==> src/rtl/mem_arbiter_if.sv <==
// Bus bundle between the icache/dcache request streams, the arbiter and the single RAM port.
// The arbiter uses the slave modport; caches and RAM together form the master side.
interface mem_arbiter_if #(
    parameter int unsigned ADDR_W = 32,
    parameter int unsigned DATA_W = 32
);
    logic              iREN;
    logic [ADDR_W-1:0] iaddr;
    logic              iwait;
    logic [DATA_W-1:0] iload;
    logic              dREN;
    logic              dWEN;
    logic [ADDR_W-1:0] daddr;
    logic [DATA_W-1:0] dstore;
    logic              dwait;
    logic [DATA_W-1:0] dload;
    logic              ramREN;
    logic              ramWEN;
    logic [ADDR_W-1:0] ramaddr;
    logic [DATA_W-1:0] ramstore;
    logic [DATA_W-1:0] ramload;
    logic              ram_ready;

    modport slave (
        input  iREN, iaddr, dREN, dWEN, daddr, dstore, ramload, ram_ready,
        output iwait, iload, dwait, dload, ramREN, ramWEN, ramaddr, ramstore
    );

    modport master (
        output iREN, iaddr, dREN, dWEN, daddr, dstore, ramload, ram_ready,
        input  iwait, iload, dwait, dload, ramREN, ramWEN, ramaddr, ramstore
    );
endinterface

==> src/rtl/mem_arbiter.sv <==
// Shares one RAM port between icache and dcache. dcache wins contention, but after
// MAX_DSTREAK dcache completions with icache waiting, icache is forced a grant.
module mem_arbiter #(
    parameter int unsigned MAX_DSTREAK = 4,
    parameter int unsigned ADDR_W      = 32,
    parameter int unsigned DATA_W      = 32
) (
    input logic          CLK,
    input logic          nRST,
    mem_arbiter_if.slave bus
);
    localparam int unsigned StreakW = $clog2(MAX_DSTREAK + 1);
    localparam logic [StreakW-1:0] StreakMax = StreakW'(MAX_DSTREAK);

    typedef enum logic [1:0] {
        StIdle  = 2'd0,
        StIserv = 2'd1,
        StDserv = 2'd2
    } state_e;

    state_e             state_q, state_d;
    logic [StreakW-1:0] streak_q, streak_d;

    logic              dreq;
    logic              iwait_c, dwait_c, ren_c, wen_c;
    logic [ADDR_W-1:0] addr_c;
    logic [DATA_W-1:0] store_c;

    assign dreq = bus.dREN | bus.dWEN;

    always_comb begin
        state_d = state_q;
        iwait_c = 1'b1;
        dwait_c = 1'b1;
        ren_c   = 1'b0;
        wen_c   = 1'b0;
        addr_c  = '0;
        store_c = '0;
        unique case (state_q)
            StIdle: begin
                if (streak_q == StreakMax && bus.iREN) begin
                    state_d = StIserv;
                end else if (dreq) begin
                    state_d = StDserv;
                end else if (bus.iREN) begin
                    state_d = StIserv;
                end
            end
            StIserv: begin
                // A dropped request is a fetch flush: abort with strobes low
                if (!bus.iREN) begin
                    state_d = StIdle;
                end else begin
                    ren_c  = 1'b1;
                    addr_c = bus.iaddr;
                    if (bus.ram_ready) begin
                        iwait_c = 1'b0;
                        state_d = StIdle;
                    end
                end
            end
            StDserv: begin
                if (!dreq) begin
                    state_d = StIdle;
                end else begin
                    wen_c   = bus.dWEN;
                    ren_c   = bus.dREN & ~bus.dWEN;
                    addr_c  = bus.daddr;
                    store_c = bus.dstore;
                    if (bus.ram_ready) begin
                        dwait_c = 1'b0;
                        state_d = StIdle;
                    end
                end
            end
            default: state_d = StIdle;
        endcase

        streak_d = streak_q;
        if (!bus.iREN) begin
            streak_d = '0;
        end else if (state_q == StIdle && state_d == StIserv) begin
            streak_d = '0;
        end else if (!dwait_c && streak_q != StreakMax) begin
            streak_d = streak_q + 1'b1;
        end
    end

    always_ff @(posedge CLK or negedge nRST) begin
        if (!nRST) begin
            state_q  <= StIdle;
            streak_q <= '0;
        end else begin
            state_q  <= state_d;
            streak_q <= streak_d;
        end
    end

    assign bus.iwait    = iwait_c;
    assign bus.dwait    = dwait_c;
    assign bus.ramREN   = ren_c;
    assign bus.ramWEN   = wen_c;
    assign bus.ramaddr  = addr_c;
    assign bus.ramstore = store_c;
    assign bus.iload    = bus.ramload;
    assign bus.dload    = bus.ramload;
endmodule

==> src/flat_wrapper.sv <==
// flat-port wrapper written by rule: the top's interface ports become plain ports
module mem_arbiter_flat 
#(
    parameter int unsigned MAX_DSTREAK = 4,
    parameter int unsigned ADDR_W      = 32,
    parameter int unsigned DATA_W      = 32
)
  (CLK, nRST, bus_iREN, bus_iaddr, bus_dREN, bus_dWEN, bus_daddr, bus_dstore, bus_ramload, bus_ram_ready, bus_iwait, bus_iload, bus_dwait, bus_dload, bus_ramREN, bus_ramWEN, bus_ramaddr, bus_ramstore);
  mem_arbiter_if #(.ADDR_W(ADDR_W), .DATA_W(DATA_W)) bus_i ();
  input logic CLK;
  input logic nRST;
  input wire logic [$bits(bus_i.iREN)-1:0] bus_iREN;
  input wire logic [$bits(bus_i.iaddr)-1:0] bus_iaddr;
  input wire logic [$bits(bus_i.dREN)-1:0] bus_dREN;
  input wire logic [$bits(bus_i.dWEN)-1:0] bus_dWEN;
  input wire logic [$bits(bus_i.daddr)-1:0] bus_daddr;
  input wire logic [$bits(bus_i.dstore)-1:0] bus_dstore;
  input wire logic [$bits(bus_i.ramload)-1:0] bus_ramload;
  input wire logic [$bits(bus_i.ram_ready)-1:0] bus_ram_ready;
  output wire logic [$bits(bus_i.iwait)-1:0] bus_iwait;
  output wire logic [$bits(bus_i.iload)-1:0] bus_iload;
  output wire logic [$bits(bus_i.dwait)-1:0] bus_dwait;
  output wire logic [$bits(bus_i.dload)-1:0] bus_dload;
  output wire logic [$bits(bus_i.ramREN)-1:0] bus_ramREN;
  output wire logic [$bits(bus_i.ramWEN)-1:0] bus_ramWEN;
  output wire logic [$bits(bus_i.ramaddr)-1:0] bus_ramaddr;
  output wire logic [$bits(bus_i.ramstore)-1:0] bus_ramstore;
  assign bus_i.iREN = bus_iREN;
  assign bus_i.iaddr = bus_iaddr;
  assign bus_i.dREN = bus_dREN;
  assign bus_i.dWEN = bus_dWEN;
  assign bus_i.daddr = bus_daddr;
  assign bus_i.dstore = bus_dstore;
  assign bus_i.ramload = bus_ramload;
  assign bus_i.ram_ready = bus_ram_ready;
  assign bus_iwait = bus_i.iwait;
  assign bus_iload = bus_i.iload;
  assign bus_dwait = bus_i.dwait;
  assign bus_dload = bus_i.dload;
  assign bus_ramREN = bus_i.ramREN;
  assign bus_ramWEN = bus_i.ramWEN;
  assign bus_ramaddr = bus_i.ramaddr;
  assign bus_ramstore = bus_i.ramstore;
  mem_arbiter #(.MAX_DSTREAK(MAX_DSTREAK), .ADDR_W(ADDR_W), .DATA_W(DATA_W)) u_core (.CLK(CLK), .nRST(nRST), .bus(bus_i));
endmodule
==> config.mk <==
export PLATFORM = ihp-sg13g2
export DESIGN_NAME = mem_arbiter_flat
export DESIGN_NICKNAME = d
export VERILOG_FILES = /design/src/rtl/mem_arbiter_if.sv /design/src/rtl/mem_arbiter.sv /design/src/flat_wrapper.sv
export SDC_FILE = /design/constraint.sdc
export NUM_CORES = 1
export LEC_CHECK = 0
export ABC_CLOCK_PERIOD_IN_PS = 1000
export BUFFER_PORTS_ARGS = -buffer_cell sg13g2_buf_2
export CAP_MARGIN = 20
export CORE_MARGIN = 22
export CORE_UTILIZATION = 28
export DETAILED_ROUTE_END_ITERATION = 16
export HOLD_SLACK_MARGIN = 0.1
export PLACE_DENSITY_LB_ADDON = 0.12
export SETUP_SLACK_MARGIN = 0.15
export SLEW_MARGIN = 20
export SYNTH_ARGS = -nofsm -noshare
export SYNTH_HDL_FRONTEND = slang
export SYNTH_SLANG_ARGS = --single-unit
==> constraint.sdc <==
create_clock -name CLK -period 1 [get_ports CLK]
set_input_delay 0.05 -clock CLK [delete_from_list [all_inputs] [get_ports CLK]]
set_output_delay 0.05 -clock CLK [all_outputs]
set_load 0.05 [all_outputs]
==> ihp-sg13g2_excerpts/config.mk <==
# From ihp-sg13g2/config.mk (excerpt)
# The design's config.mk overrides what is set with ?=.
export DONT_USE_CELLS += \
sg13g2_lgcp_1 \
sg13g2_sighold \
sg13g2_slgcp_1 \
sg13g2_dfrbp_2
export IO_PLACER_V ?= Metal2
export IO_PLACER_H ?= Metal3
export CORE_MARGIN ?= 17.5
export PLACE_DENSITY ?= 0.65
export MIN_ROUTING_LAYER    ?= Metal2
export MAX_ROUTING_LAYER    ?= Metal5
==> ihp-sg13g2_excerpts/tech.lef <==
# From ihp-sg13g2/lef/sg13g2_tech.lef (excerpt)
LAYER Metal2
  TYPE ROUTING ;
  DIRECTION VERTICAL ;
  PITCH 0.48 ;
  WIDTH 0.20 ;
END Metal2
LAYER Metal3
  TYPE ROUTING ;
  DIRECTION HORIZONTAL ;
  PITCH 0.42 ;
  WIDTH 0.20 ;
END Metal3
LAYER Metal4
  TYPE ROUTING ;
  DIRECTION VERTICAL ;
  PITCH 0.48 ;
  WIDTH 0.20 ;
END Metal4
LAYER Metal5
  TYPE ROUTING ;
  DIRECTION HORIZONTAL ;
  PITCH 0.42 ;
  WIDTH 0.20 ;
END Metal5
# From ihp-sg13g2/lef/sg13g2_stdcell.lef (excerpt)
SITE CoreSite
  CLASS CORE ;
  SIZE 0.48 BY 3.78 ;
END CoreSite
==> ihp-sg13g2_excerpts/setRC.tcl <==
# From ihp-sg13g2/setRC.tcl (excerpt)
# kohm/um and pF/um, for estimates until the routed wires are extracted.
set_layer_rc -layer Metal2 -resistance 2.53519E-03 -capacitance 1.69121E-04
set_layer_rc -layer Metal3 -resistance 1.54329E-03 -capacitance 1.82832E-04
set_layer_rc -layer Metal4 -resistance 6.31424E-04 -capacitance 1.66454E-04
set_layer_rc -layer Metal5 -resistance 6.84051E-04 -capacitance 8.57431E-05
set_wire_rc -signal -resistance 2.07259E-03 -capacitance 1.73072E-04
set_wire_rc -clock -resistance 2.48603E-03 -capacitance 1.44812E-04
==> ihp-sg13g2_excerpts/cells.lib <==
/* Parts of the Liberty data used for synthesis and timing (excerpt, values as in the source). It
   holds, for a selection of cell families, the type with the most total area after synthesis of run
   1. Some cells of the worst setup path after layout of run 1 are included. Delay tables are given
   for some arcs of that path, cut to the rows and columns near its slews and loads. Of an arc's
   conditions, only those that set its delay on the path are kept. Everything else is left out. */
/* ihp-sg13g2/lib/sg13g2_stdcell_typ_1p20V_25C.lib */
library (sg13g2_stdcell_typ_1p20V_25C) {
  delay_model : table_lookup;
  capacitive_load_unit (1,pf);
  leakage_power_unit : "1pW";
  time_unit : "1ns";
  voltage_unit : "1V";
  nom_temperature : 25;
  nom_voltage : 1.2;
  operating_conditions (sg13g2_stdcell_typ_1p20V_25C) {
    process : 1;
    temperature : 25;
    voltage : 1.2;
  }
  lu_table_template (TIMING_DELAY_7x7ds1) {
    variable_1 : input_net_transition;
    variable_2 : total_output_net_capacitance;
  }
  cell (sg13g2_a22oi_1) {
    area : 10.8486;
    cell_leakage_power : 138.865;
    pin (Y) {
      direction : "output";
      function : "!((A1*A2)+(B1*B2))";
      max_capacitance : 0.3;
      timing () {
        related_pin : "A1";
        timing_sense : negative_unate;
        timing_type : combinational;
        when : "(A2 * B1)";
        cell_fall (TIMING_DELAY_7x7ds1) {
          index_1 ("0.0186, 0.0966, 0.174");
          index_2 ("0.001, 0.0234");
          values ( \
            "0.0444888, 0.13967", \
            "0.0760862, 0.181709", \
            "0.0964667, 0.219119" \
          );
        }
      }
    }
    pin (A1) {
      direction : "input";
      capacitance : 0.00310361;
    }
    pin (A2) {
      direction : "input";
      capacitance : 0.00309569;
    }
    pin (B1) {
      direction : "input";
      capacitance : 0.00303787;
    }
    pin (B2) {
      direction : "input";
      capacitance : 0.00301539;
    }
  }
  cell (sg13g2_and2_1) {
    area : 9.072;
    cell_leakage_power : 137.61;
    pin (X) {
      direction : "output";
      function : "(A*B)";
      max_capacitance : 0.3;
    }
    pin (A) {
      direction : "input";
      capacitance : 0.00254256;
    }
    pin (B) {
      direction : "input";
      capacitance : 0.00253612;
    }
  }
  cell (sg13g2_buf_1) {
    area : 7.2576;
    cell_leakage_power : 110.317;
    pin (X) {
      direction : "output";
      function : "A";
      max_capacitance : 0.3;
    }
    pin (A) {
      direction : "input";
      capacitance : 0.00226339;
    }
  }
  cell (sg13g2_buf_8) {
    area : 23.5872;
    pin (X) {
      direction : "output";
      function : "A";
      max_capacitance : 2.4;
      timing () {
        related_pin : "A";
        timing_sense : positive_unate;
        timing_type : combinational;
        cell_rise (TIMING_DELAY_7x7ds1) {
          index_1 ("0.0186, 0.0966, 0.174");
          index_2 ("0.001, 0.1872");
          values ( \
            "0.0558704, 0.128711", \
            "0.0936785, 0.167695", \
            "0.118276, 0.194256" \
          );
        }
      }
    }
    pin (A) {
      direction : "input";
      capacitance : 0.00856578;
    }
  }
  cell (sg13g2_dfrbpq_1) {
    area : 48.9888;
    cell_leakage_power : 510.516;
    pin (Q) {
      direction : "output";
      function : "IQ";
      max_capacitance : 0.3;
      timing () {
        related_pin : "CLK";
        timing_sense : non_unate;
        timing_type : rising_edge;
        cell_fall (TIMING_DELAY_7x7ds1) {
          index_1 ("0.0186, 0.0966");
          index_2 ("0.001, 0.0234");
          values ( \
            "0.154285, 0.209118", \
            "0.191894, 0.246853" \
          );
        }
      }
    }
    pin (CLK) {
      direction : "input";
      capacitance : 0.00276968;
    }
    pin (D) {
      direction : "input";
      capacitance : 0.00141962;
    }
    pin (RESET_B) {
      direction : "input";
      capacitance : 0.00508666;
    }
    ff (IQ,IQN) {
      clear : "RESET_B'";
      clocked_on : "CLK";
      next_state : "D";
    }
  }
  cell (sg13g2_inv_2) {
    area : 7.2576;
    pin (Y) {
      direction : "output";
      function : "!(A)";
      max_capacitance : 0.6;
      timing () {
        related_pin : "A";
        timing_sense : negative_unate;
        timing_type : combinational;
        cell_rise (TIMING_DELAY_7x7ds1) {
          index_1 ("0.0186, 0.0966");
          index_2 ("0.001, 0.0468");
          values ( \
            "0.0178818, 0.0843021", \
            "0.0336635, 0.126716" \
          );
        }
      }
    }
    pin (A) {
      direction : "input";
      capacitance : 0.00567488;
    }
  }
  cell (sg13g2_nand2b_2) {
    area : 14.5152;
    pin (Y) {
      direction : "output";
      function : "!(!A_N*B)";
      max_capacitance : 0.6;
      timing () {
        related_pin : "A_N";
        timing_sense : positive_unate;
        timing_type : combinational;
        cell_fall (TIMING_DELAY_7x7ds1) {
          index_1 ("0.0186, 0.0966");
          index_2 ("0.001, 0.0468");
          values ( \
            "0.0842136, 0.188233", \
            "0.122387, 0.226631" \
          );
        }
      }
    }
    pin (A_N) {
      direction : "input";
      capacitance : 0.00219968;
    }
    pin (B) {
      direction : "input";
      capacitance : 0.00561566;
    }
  }
  cell (sg13g2_nor2_2) {
    area : 10.8864;
    pin (Y) {
      direction : "output";
      function : "!(A+B)";
      max_capacitance : 0.3;
      timing () {
        related_pin : "B";
        timing_sense : negative_unate;
        timing_type : combinational;
        cell_rise (TIMING_DELAY_7x7ds1) {
          index_1 ("0.0186, 0.0966");
          index_2 ("0.001, 0.0234");
          values ( \
            "0.0310609, 0.0993172", \
            "0.0515849, 0.133242" \
          );
        }
      }
    }
    pin (A) {
      direction : "input";
      capacitance : 0.00580332;
    }
    pin (B) {
      direction : "input";
      capacitance : 0.00560432;
    }
  }
}
Cells and area after synthesis of run 1, for the excerpt's cell types

Cells by type:

| cell             | count | area of all instances (um^2) |
|---|---|---|
| buf_1            | 64    | 464.5 |
| a22oi_1          | 32    | 347.2 |
| and2_1           | 35    | 317.5 |
| dfrbpq_1         | 5     | 244.9 |
| buf_8            | 9     | 212.3 |
| nand2b_2         | 2     | 29.0 |
| nor2_2           | 2     | 21.8 |
| other types (15) | 62    | 451.8 |
| total            | 211   | 2,089.0 |

Worst setup path after layout of run 1, arc by arc

Loads are pin plus wire capacitance. Wire resistance can move a delay away from a plain table lookup.

Kind: register to output
Clock arrival at the launching flip-flop: 0.1599 ns

Arcs:

| cell     | pins     | edge in and out | input wire delay (ns) | input transition (ns) | output load (pF) | cell delay (ns) |
|---|---|---|---|---|---|---|
| dfrbpq_1 | CLK -> Q | rise -> fall    | 0.0000                | 0.0295                | 0.0062           | 0.1722 |
| nand2b_2 | A_N -> Y | fall -> fall    | 0.0000                | 0.0284                | 0.0088           | 0.1068 |
| nor2_2   | B -> Y   | fall -> rise    | 0.0001                | 0.0429                | 0.0233           | 0.1093 |
| buf_8    | A -> X   | rise -> rise    | 0.0002                | 0.1117                | 0.1082           | 0.1399 |
| buf_8    | A -> X   | rise -> rise    | 0.0017                | 0.0678                | 0.0136           | 0.0847 |
| a22oi_1  | A1 -> Y  | rise -> fall    | 0.0001                | 0.0226                | 0.0104           | 0.0862 |
| inv_2    | A -> Y   | fall -> rise    | 0.0002                | 0.0822                | 0.0114           | 0.0506 |
| buf_8    | A -> X   | rise -> rise    | 0.0001                | 0.0403                | 0.0585           | 0.0880 |

Arrival: 1.0021 ns
Data required time: 0.9500 ns
Slack: -0.0521 ns

==> results.tsv, run 1 <==
stage	metric	value	unit
floorplanning	number of primary I/O pins	266	
setup_path	R2R cell count	6	
global_routing	antenna violations before repair	0	
floorplanning	core region area	7145	um^2
timing	worst-case headroom to the max-slew limit	0.9370	
floorplanning	row count	22	
cells_and_area	number of diodes	0	
power	power share of the clock group	0.051	
clock_tree	maximum level of the CTS H-tree	1	
drt	post-route antenna net violation count	0	
worst_hold_path	min-delay src	bus_ramload[30]	
drt	routed vias	1746	
floorplanning	initial core utilization	0.2925	
placement	port buffer count	169	
power	sequential share of power	0.093	
cells_and_area	Area Overhead vs Synth	126.2	%
setup_path	destination of the worst register-to-register timing path	u_core.streak_q[0]	
placement	Place WS	0.04161	ns
power	static leakage	0.2249	uW
global_routing	vias in the first global route	1746	
cells_and_area	number of inserted filler cells in the final layout	360	
timing	Slew Limit Fails	0	
setup_path	reg-to-reg slack, setup	0.07	ns
clock_tree	TritonCTS Sinks	5	
global_routing	wire length of the first global-routing pass	14.80	mm
global_routing	Metal2 capacity usage during global routing	0.2154	
timing	maximum clock frequency	0.9504	GHz
power	maximum ir drop on the vdd rail	0.005849	V
placement	placer congestion estimate	0.6450	
placement	half-perimeter wire length after detailed placement	8.621	mm
synthesis	top-area cell type share of the netlist area	0.2224	
run_status	run status	finished with violations	
power	post-layout total power	3435	uW
drt	number of detailed-routing iterations run before antenna repair	4	
power	PD cells	726.5	nW/um^2
synthesis	number of warnings reported in the yosys synthesis log	1	
timing	final cycle utilization of the critical path	1.052	
synthesis	number of different library cells in the post-synthesis netlist	22	
setup_path	kind of critical path	reg2out	
floorplanning	die width	130.4	um
timing	final number of hold-violating endpoints	0	
worst_hold_path	number of instances on the worst hold path	0	
setup_path	CP peak stage delay	0.17	ns
power	relative contribution of combinational cells to total power	0.856	
drt	routed wire length	11.18	mm
cells_and_area	fraction of final layout cells sized beyond drive strength 1	0.6619	
timing	worst clock skew on the final layout	0.003006	ns
timing	setup repair after global routing missed its margin	yes	
worst_hold_path	worst-case hold path end point	bus_dload[30]	
timing	total negative slack	-1.022	ns
setup_path	critical path launch point type	flop	
setup_path	critical path data required time	0.95	ns
synthesis	leading post-synthesis cells by cell area	sg13g2_buf_1 22%, sg13g2_a22oi_1 17%, sg13g2_and2_1 15%	
timing	slack of the critical path	-0.05214	ns
floorplanning	n_taps	0	
cells_and_area	utilization of the core after routing	0.6618	
cells_and_area	area of the multi-input gates	1002	um^2
global_routing	Metal3 GRT Util	0.1236	
setup_path	Data arrival, critical path	1.00	ns
cells_and_area	Register Area	246.8	um^2
clock_tree	CTS root buf	sg13g2_buf_4	
setup_path	worst-path cell chain	nand2b_2 > nor2_2 > buf_8 > buf_8 > a22oi_1 > inv_2 > buf_8	
cells_and_area	Cell Count, Final, Fillers Out	349	
setup_path	worst reg2reg path startpoint	u_core.state_q[1]	
synthesis	area leader, netlist	sg13g2_buf_1	
clock_tree	TritonCTS clock tree	done	
clock_tree	clock insertion delay at the later pin of the skew report	0.16	ns
setup_path	CP Buf/Inv Count	4	
clock_tree	TritonCTS buffer count	3	
timing	min cycle time layout	1.052	ns
setup_path	slowest cell on the critical path	sg13g2_dfrbpq_1	
synthesis	post-synthesis instance area	2090	um^2
power	switching power of the nets	1492	uW
power	fraction of power spent switching nets	0.4344	
timing	final number of setup-violating endpoints	42	
setup_path	Critical Path Fanout Max	8	
run_status	violations in the final reports	setup timing	
placement	total instance count after detailed placement	331	
floorplanning	Die ar.	17000	um^2
clock_tree	Worst-path clk slew	0.03	ns
flow_run	max-cap check violation count	0	
synthesis	Post-Synthesis Net Count	345	
setup_path	most used cell along the critical path	sg13g2_buf_8	
timing	transition time at the pin with the least slew margin	0.1579	ns
global_routing	largest net degree at the start of global routing	9	
global_routing	GR Util All Layers	0.08222	
global_routing	leftover overflow at the end of global routing	0	
global_routing	Most Used Layer, Global Route	Metal2	
floorplanning	floorplan die height	130.4	um
clock_tree	maximum number of buffers from clock root to sink	2	
synthesis	cell count after synthesis	211	
setup_path	element type at the critical path end	primary output	
synthesis	mean cell area of the mapped netlist	9.906	um^2
drt	mean number of vias per cell	5.003	
global_routing	GRT Metal4 Usage	0.001626	
synthesis	flip-flop and latch count after synthesis	5	
power	internal portion of total power	1943	uW
synthesis	share of the yosys chip area belonging to registers	0.1173	
timing	max-fanout violation count	0	
drt	count of unresolved DRC violations after routing	0	
setup_path	Crit path max-delay family	buffers and inverters	
cells_and_area	total number of nets in the final design	484	
worst_hold_path	worst hold-check path type	in2out	
drt	average routed wire per standard cell	32.03	um
drt	detailed router's first-iteration violation count	121	
## cells in the final DEF, fill, tap and decap left out, types with 2 or more instances in the layout
master / Yosys / routed
sg13g2_inv_2: 0 / 18
sg13g2_buf_1: 64 / 13
sg13g2_nor2_2: 2 / 2
sg13g2_nand2_1: 5 / 3
sg13g2_and2_2: 0 / 6
sg13g2_and2_1: 35 / 29
sg13g2_buf_2: 1 / 106
sg13g2_nand2b_2: 2 / 2
sg13g2_xnor2_1: 2 / 2
sg13g2_nor2b_2: 0 / 2
sg13g2_nand2_2: 0 / 2
sg13g2_buf_8: 9 / 83
sg13g2_buf_16: 0 / 3
sg13g2_dfrbpq_1: 5 / 4
sg13g2_o21ai_1: 4 / 4
sg13g2_nor2_1: 3 / 3
sg13g2_nor2b_1: 4 / 2
sg13g2_buf_4: 1 / 4
sg13g2_dlygate4sd3_1: 0 / 3
sg13g2_a22oi_1: 32 / 32
sg13g2_inv_1: 34 / 17
## area by class of cell
cell class | instances | area share
clock inverters | 1 | 0.001151
inverters | 34 | 0.04605
flip-flops and latches | 5 | 0.05219
multi-input cells | 97 | 0.2118
repair buffers | 209 | 0.6796
clock buffers | 3 | 0.009210
## Yosys cell counts
cell              n
sg13g2_a21oi_1    2
sg13g2_buf_8      9
sg13g2_nand2_1    5
sg13g2_or2_1      1
sg13g2_nor4_1     1
sg13g2_o21ai_1    4
sg13g2_nand2b_2   2
sg13g2_or4_1      1
sg13g2_a22oi_1   32
sg13g2_nor2b_1    4
sg13g2_buf_1     64
sg13g2_dfrbpq_1   5
sg13g2_and2_1    35
sg13g2_buf_4      1
sg13g2_nand2b_1   1
sg13g2_xnor2_1    2
sg13g2_nor3_1     1
sg13g2_inv_1     34
sg13g2_nor2_2     2
sg13g2_nand3b_1   1
sg13g2_nor2_1     3
sg13g2_buf_2      1
## worst max path at each step
stage / slack, ns / startpoint / depth (start not counted) / end
floorplan: 0.15 / u_core.state_q[0] / 5 / bus_ramstore[0]
global placement: 0.07 / u_core.state_q[0] / 7 / bus_ramaddr[8]
detailed placement: 0.04 / u_core.state_q[0] / 7 / bus_ramaddr[3]
CTS: -0.03 / u_core.state_q[0] / 7 / bus_ramaddr[2]
global route: -0.13 / u_core.state_q[0] / 7 / bus_ramaddr[2]
finish: -0.05 / u_core.state_q[0] / 7 / bus_ramaddr[28]
## power by group through the flow
stage	combinational (uW)	sequential [uW]	clock, uW
after floorplan	1590	318	0
after global placement	1870	316	0
after detailed placement	1870	317	0
after CTS	2720	317	173
after global routing	3050	321	191
final	2940	320	174
## layer usage
metal / vias to the layer above / routed length, um
Metal5: - / 0
Metal1: 887 / -
Metal3: 37 / 4653
Metal4: 0 / 137
Metal2: 822 / 6387
## kinds of logic after synthesis
family	count (synthesis)	share of synthesized area
and+or+nand+nor	57	0.2528
DFF	5	0.1173
AOI/OAI and AO/OA	38	0.1922
xor gates and xnor gates	2	0.01390
buffers and inverters	109	0.4239
## flip-flops by register name (all words and copies together) (netlist names)
signal,count
u_core.streak_q,3
u_core.state_q,2
## per-stage QoR
step,cell area (um^2),hold slack (ns)
after global placement,3259,0.1003
after floorplan,2125,0.1312
after global routing,4728,0.1005
final,4728,0.1001
after CTS,4525,0.1001
after detailed placement,3259,0.1003
## timing repair
action,4_1_cts,5_1_grt
gates cloned,0,0
endpoints found under the hold margin,3,5
pin swaps,60,16
endpoints found under the setup margin,69,72
setup buffers,7,4
hold buffers,2,1
resized for setup,162,19
No activity file was read; power rests on OpenSTA's default activity.
==> inputs of run 2 (changes only) <==
--- a/config.mk
+++ b/config.mk
@@ -8,11 +8,11 @@
 export ABC_CLOCK_PERIOD_IN_PS = 1000
 export BUFFER_PORTS_ARGS = -buffer_cell sg13g2_buf_2
 export CAP_MARGIN = 20
-export CORE_MARGIN = 22
 export CORE_UTILIZATION = 28
 export DETAILED_ROUTE_END_ITERATION = 16
 export HOLD_SLACK_MARGIN = 0.1
 export PLACE_DENSITY_LB_ADDON = 0.12
+export RECOVER_POWER = 100
 export SETUP_SLACK_MARGIN = 0.15
 export SLEW_MARGIN = 20
 export SYNTH_ARGS = -nofsm -noshare
==> run 2 against run 1 <==
Effect of this change:
- the flow still finishes with violations (setup timing)
- flip-flop and latch count unchanged
- largest cell class unchanged
- clock power is 5% lower
- final cell count down 2.9%
- via count down 2.5%
- first-iteration DRC count shrank 17%
- critical path depth rose by 1
- count of clock-buffer cells in the layout stayed put
- critical endpoint is now bus_ramaddr[15]
==> results.tsv, run 2 (synthesized netlist as in run 1, its figures left out) <==
stage	metric	value	unit
global_routing	leftover overflow at the end of global routing	0	
global_routing	GR Util All Layers	0.08477	
power	PD cells	744.6	nW/um^2
timing	maximum clock frequency	0.9237	GHz
cells_and_area	Largest regs	u_core.streak_q: 3 flops, u_core.state_q: 2 flops	
power	fraction of power spent switching nets	0.4307	
cells_and_area	fraction of final layout cells sized beyond drive strength 1	0.6814	
clock_tree	maximum number of buffers from clock root to sink	2	
timing	transition time at the pin with the least slew margin	0.1853	ns
timing	max-fanout violation count	0	
floorplanning	initial core utilization	0.2925	
placement	port buffer count	169	
clock_tree	Worst-path clk slew	0.03	ns
timing	setup repair after global routing missed its margin	yes	
run_status	run status	finished with violations	
drt	mean number of vias per cell	5.024	
cells_and_area	area of all placed cells without fillers	4623	um^2
placement	half-perimeter wire length after detailed placement	7.507	mm
power	static leakage	0.2346	uW
clock_tree	maximum level of the CTS H-tree	1	
timing	min cycle time layout	1.083	ns
timing	final number of hold-violating endpoints	0	
clock_tree	clock insertion delay at the later pin of the skew report	0.16	ns
timing	worst clock skew on the final layout	0.003910	ns
worst_hold_path	worst hold-check path type	in2out	
cells_and_area	Largest Register	u_core.streak_q	
drt	routed vias	1703	
global_routing	wire length of the first global-routing pass	13.65	mm
cells_and_area	Area Overhead vs Synth	121.2	%
power	switching power of the nets	1483	uW
setup_path	Critical Path Fanout Max	8	
global_routing	vias in the first global route	1720	
setup_path	critical path launch point type	flop	
cells_and_area	most common library cell in the layout ignoring fill and taps	sg13g2_buf_2	
global_routing	largest net degree at the start of global routing	9	
power	sequential share of power	0.093	
setup_path	kind of critical path	reg2out	
cells_and_area	most frequent cells in the layout	105 x sg13g2_buf_2, 85 x sg13g2_buf_8, 32 x sg13g2_a22oi_1	
floorplanning	die width	121.4	um
drt	post-route antenna net violation count	0	
clock_tree	CTS root buf	sg13g2_buf_4	
floorplanning	row count	22	
floorplanning	number of primary I/O pins	266	
placement	placed instance area	3206	um^2
flow_run	max-cap check violation count	0	
cells_and_area	number of flip-flops under the largest register name	3	
setup_path	reg-to-reg slack, setup	0.11	ns
timing	worst-case headroom to the max-slew limit	0.9261	
clock_tree	TritonCTS Sinks	5	
setup_path	critical path data required time	0.95	ns
drt	number of detailed-routing iterations run before antenna repair	4	
placement	placer congestion estimate	0.4949	
run_status	violations in the final reports	setup timing	
power	maximum ir drop on the vdd rail	0.005923	V
drt	routed wire length	10.33	mm
drt	count of unresolved DRC violations after routing	0	
global_routing	antenna violations before repair	0	
timing	final cycle utilization of the critical path	1.083	
power	relative contribution of combinational cells to total power	0.859	
floorplanning	core region area	7145	um^2
power	post-layout total power	3442	uW
clock_tree	TritonCTS buffer count	3	
power	power share of the clock group	0.048	
drt	detailed router's first-iteration violation count	100	
cells_and_area	total number of nets in the final design	474	
drt	average routed wire per standard cell	30.48	um
floorplanning	Die ar.	14740	um^2
placement	Place WS	0.01601	ns
timing	slack of the critical path	-0.08258	ns
cells_and_area	number of diodes	0	
timing	worst hold-check slack	0.1001	ns
setup_path	element type at the critical path end	primary output	
timing	total negative slack	-1.186	ns
power	internal portion of total power	1960	uW
timing	final number of setup-violating endpoints	54	
floorplanning	floorplan die height	121.4	um
clock_tree	TritonCTS clock tree	done	
timing	Slew Limit Fails	0	
floorplanning	n_taps	0	
setup_path	Data arrival, critical path	1.03	ns
-- run 2: layout make-up --
class | instances | area [um^2]
Multi-Input combinational cell | 97 | 983.4
Inverter | 34 | 221.4
Fill cell | 352 | 2522
Clock inverter | 1 | 5.443
Sequential cell | 5 | 246.8
Clock buffer | 3 | 43.55
Timing Repair Buffer | 199 | 3123
-- run 2: power groups by stage --
| stage | Sequential (uW) | Clock [uW] | Combinational (uW) |
|---|---|---|---|
| 2_1_floorplan | 318 | 0 | 1590 |
| 3_3_place_gp | 318 | 0 | 1800 |
| 3_5_place_dp | 319 | 0 | 1800 |
| 4_1_cts | 320 | 169 | 2720 |
| 5_1_grt | 323 | 185 | 3070 |
| 6_report | 320 | 166 | 2960 |
-- run 2: path summary, 6_finish.rpt --
check | start | endpoint | depth (start not counted)
max reg2reg | u_core.state_q[0] | u_core.streak_q[0] | 5
min in group asynchronous | nRST | u_core.state_q[1] | 1
max in group asynchronous | nRST | u_core.streak_q[0] | 1
min | bus_ramload[30] | bus_dload[30] | 0
min reg2reg | u_core.streak_q[2] | u_core.streak_q[2] | 2
max | u_core.state_q[0] | bus_ramaddr[15] | 8
-- run 2: critical path, stage by stage (launching register included) --
cell,delay [ns]
sg13g2_dfrbpq_1,0.17
sg13g2_nand2b_2,0.11
sg13g2_nor2_2,0.08
sg13g2_buf_8,0.10
sg13g2_buf_16,0.08
sg13g2_buf_16,0.07
sg13g2_a22oi_1,0.11
sg13g2_inv_2,0.07
sg13g2_buf_8,0.09
-- run 2: through the flow --
step	util	std cells
finish	0.6470	339
global route	0.6470	339
CTS	0.6216	335
detailed placement	0.4487	326
global placement	0.4487	326
floorplan	-	211
-- run 2: what timing repair did --
item / in CTS / in global routing
setup buffers: 4 / 4
gates resized for setup: 155 / 23
hold buffers: 1 / 0
hold endpoints to repair: 1 / 0
pin swaps: 51 / 13
setup endpoints to repair: 69 / 71
-- run 2: per-layer routing --
layer	routed length [um]	vias to the layer above	share of wire	track usage
Metal1	-	864	-	-
Metal4	170	0	0.016	0.0009693
Metal2	5810	803	0.56	0.2187
Metal3	4351	36	0.42	0.1299
Metal5	0	-	0	0
==> inputs of run 3 (changes only) <==
--- a/config.mk
+++ b/config.mk
@@ -8,7 +8,10 @@
 export ABC_CLOCK_PERIOD_IN_PS = 1000
 export BUFFER_PORTS_ARGS = -buffer_cell sg13g2_buf_2
 export CAP_MARGIN = 20
+export CORE_ASPECT_RATIO = 0.8
 export CORE_UTILIZATION = 28
+export CTS_BUF_LIST = sg13g2_buf_4
+export CTS_CLUSTER_SIZE = 5
 export DETAILED_ROUTE_END_ITERATION = 16
 export HOLD_SLACK_MARGIN = 0.1
 export PLACE_DENSITY_LB_ADDON = 0.12
==> run 3 against run 2 <==
Effect of this change:
- final area fell by 1.6%
- count of clock-buffer cells in the layout did not move
- worst hold slack did not move
- worst setup slack improved by 0.0085 ns
- flip-flop and latch count did not move
- clock skew rose by 0.0012 ns
- routed wire length fell by 2.3%
- sequential power barely moved
- total power fell by 2.1%
- non-clock buffer count fell by 1
- core utilization fell by 2.1 points
- die area rose by 0.26%
- the flow still finishes with violations (setup timing)
==> results.tsv, run 3 (synthesized netlist as in run 1, its figures left out) <==
stage	metric	value	unit
global_routing	leftover overflow at the end of global routing	0	
setup_path	element type at the critical path end	primary output	
floorplanning	number of primary I/O pins	266	
placement	half-perimeter wire length after detailed placement	7.506	mm
cells_and_area	Area Overhead vs Synth	117.5	%
clock_tree	clock insertion delay at the later pin of the skew report	0.16	ns
timing	maximum clock frequency	0.9310	GHz
setup_path	kind of critical path	reg2out	
floorplanning	n_taps	0	
setup_path	critical path launch point type	flop	
timing	min cycle time layout	1.074	ns
drt	number of detailed-routing iterations run before antenna repair	4	
power	PD cells	741.4	nW/um^2
clock_tree	CTS root buf	sg13g2_buf_4	
cells_and_area	total number of nets in the final design	473	
power	maximum ir drop on the vdd rail	0.009687	V
clock_tree	Worst-path clk slew	0.03	ns
cells_and_area	number of diodes	0	
run_status	run status	finished with violations	
run_status	violations in the final reports	setup timing	
clock_tree	maximum level of the CTS H-tree	1	
timing	slack of the critical path	-0.07411	ns
setup_path	Critical Path Fanout Max	8	
timing	final number of setup-violating endpoints	44	
drt	routed vias	1684	
drt	count of unresolved DRC violations after routing	0	
global_routing	vias in the first global route	1734	
timing	final cycle utilization of the critical path	1.074	
timing	setup repair after global routing missed its margin	yes	
cells_and_area	most frequent cells in the layout	106 x sg13g2_buf_2, 65 x sg13g2_buf_8, 32 x sg13g2_a22oi_1	
cells_and_area	Largest regs	u_core.streak_q: 3 flops, u_core.state_q: 2 flops	
cells_and_area	most common library cell in the layout ignoring fill and taps	sg13g2_buf_2	
floorplanning	floorplan die height	112.3	um
setup_path	reg-to-reg slack, setup	0.04	ns
setup_path	CP peak stage delay	0.18	ns
setup_path	Data arrival, critical path	1.02	ns
cells_and_area	fraction of final layout cells sized beyond drive strength 1	0.6746	
timing	transition time at the pin with the least slew margin	0.1695	ns
placement	Place WS	-0.0001869	ns
clock_tree	maximum number of buffers from clock root to sink	2	
floorplanning	die width	131.6	um
setup_path	critical path data required time	0.95	ns
drt	post-route antenna net violation count	0	
global_routing	GR Util All Layers	0.08713	
clock_tree	TritonCTS buffer count	3	
timing	worst clock skew on the final layout	0.005150	ns
floorplanning	row count	20	
global_routing	wire length of the first global-routing pass	13.84	mm
flow_run	max-cap check violation count	0	
clock_tree	TritonCTS Sinks	5	
timing	worst-case headroom to the max-slew limit	0.9324	
drt	detailed router's first-iteration violation count	113	
setup_path	slowest cell on the critical path	sg13g2_dfrbpq_1	
floorplanning	Die ar.	14780	um^2
drt	mean number of vias per cell	4.982	
setup_path	worst-path cell chain	nand2b_2 > nor2_2 > buf_8 > buf_16 > buf_16 > a22oi_1 > inv_2 > buf_8	
global_routing	antenna violations before repair	0	
timing	max-fanout violation count	0	
floorplanning	initial core utilization	0.2880	
placement	placer congestion estimate	0.6045	
clock_tree	TritonCTS clock tree	done	
floorplanning	core region area	7258	um^2
drt	average routed wire per standard cell	29.86	um
placement	port buffer count	169	
timing	final number of hold-violating endpoints	0	
timing	Slew Limit Fails	0	
worst_hold_path	worst hold-check path type	in2out	
power	static leakage	0.2397	uW
global_routing	largest net degree at the start of global routing	9	
cells_and_area	number of flip-flops under the largest register name	3	
cells_and_area	Largest Register	u_core.streak_q	
power	post-layout total power	3371	uW
drt	routed wire length	10.09	mm
-- run 3: final timing paths --
path	endpoint	depth (start not counted)	startpoint
worst max-delay path	bus_ramaddr[23]	8	u_core.state_q[0]
worst min-delay path	bus_dload[30]	0	bus_ramload[30]
worst max register to register	u_core.streak_q[2]	7	u_core.state_q[0]
worst min register to register	u_core.streak_q[2]	2	u_core.streak_q[2]
max in group asynchronous	u_core.streak_q[2]	1	nRST
min in group asynchronous	u_core.state_q[1]	1	nRST
-- run 3: worst max-delay path, delay by kind of cell (launching register included) --
| kind | cells | cell delay, ns |
|---|---|---|
| simple gates | 2 | 0.13 |
| buf+inv | 5 | 0.43 |
| compound gates | 1 | 0.13 |
| flops | 1 | 0.18 |
-- run 3: per-stage QoR --
stage            util  hold WS (ns)     TNS, ns  cell area [um^2]  instances
3_5_place_dp   0.4345        0.1003  -0.0001869              3153        324
3_3_place_gp   0.4345        0.1003           0              3153        324
6_report       0.6265        0.1001     -0.7232              4547        338
5_1_grt        0.6265        0.1005      -4.731              4547        338
2_1_floorplan       -        0.1312           0              2125        211
4_1_cts        0.6043        0.1003     -0.7487              4385        336
-- run 3: final cells by class --
cell class / instances / area [um^2]
clock buffer: 3 / 43.55
clock inverter: 1 / 5.443
inverter: 34 / 217.7
fill: 382 / 2711
timing repair buffer: 198 / 3039
multi-input combinational: 97 / 994.3
sequential: 5 / 246.8
-- run 3: power by group --
| group | switching, uW | internal [uW] | total [uW] |
|---|---|---|---|
| Clock | 59.2 | 112 | 172 |
| Sequential | 17.4 | 305 | 322 |
| Combinational | 1400 | 1480 | 2880 |
-- run 3: timing repair --
item,CTS,global route
hold endpoints to repair,1,0
resized for setup,149,24
endpoints found under the setup margin,69,71
pin swaps,52,4
setup buffers,7,2
hold buffers,1,0
-- run 3: per-layer routing --
| layer | track usage | vias to the layer above | wire length (um) |
|---|---|---|---|
| Metal3 | 0.1466 | 47 | 4846 |
| Metal2 | 0.2089 | 776 | 4965 |
| Metal5 | 0 | - | 0 |
| Metal4 | 0.001986 | 0 | 280 |
| Metal1 | - | 861 | - |
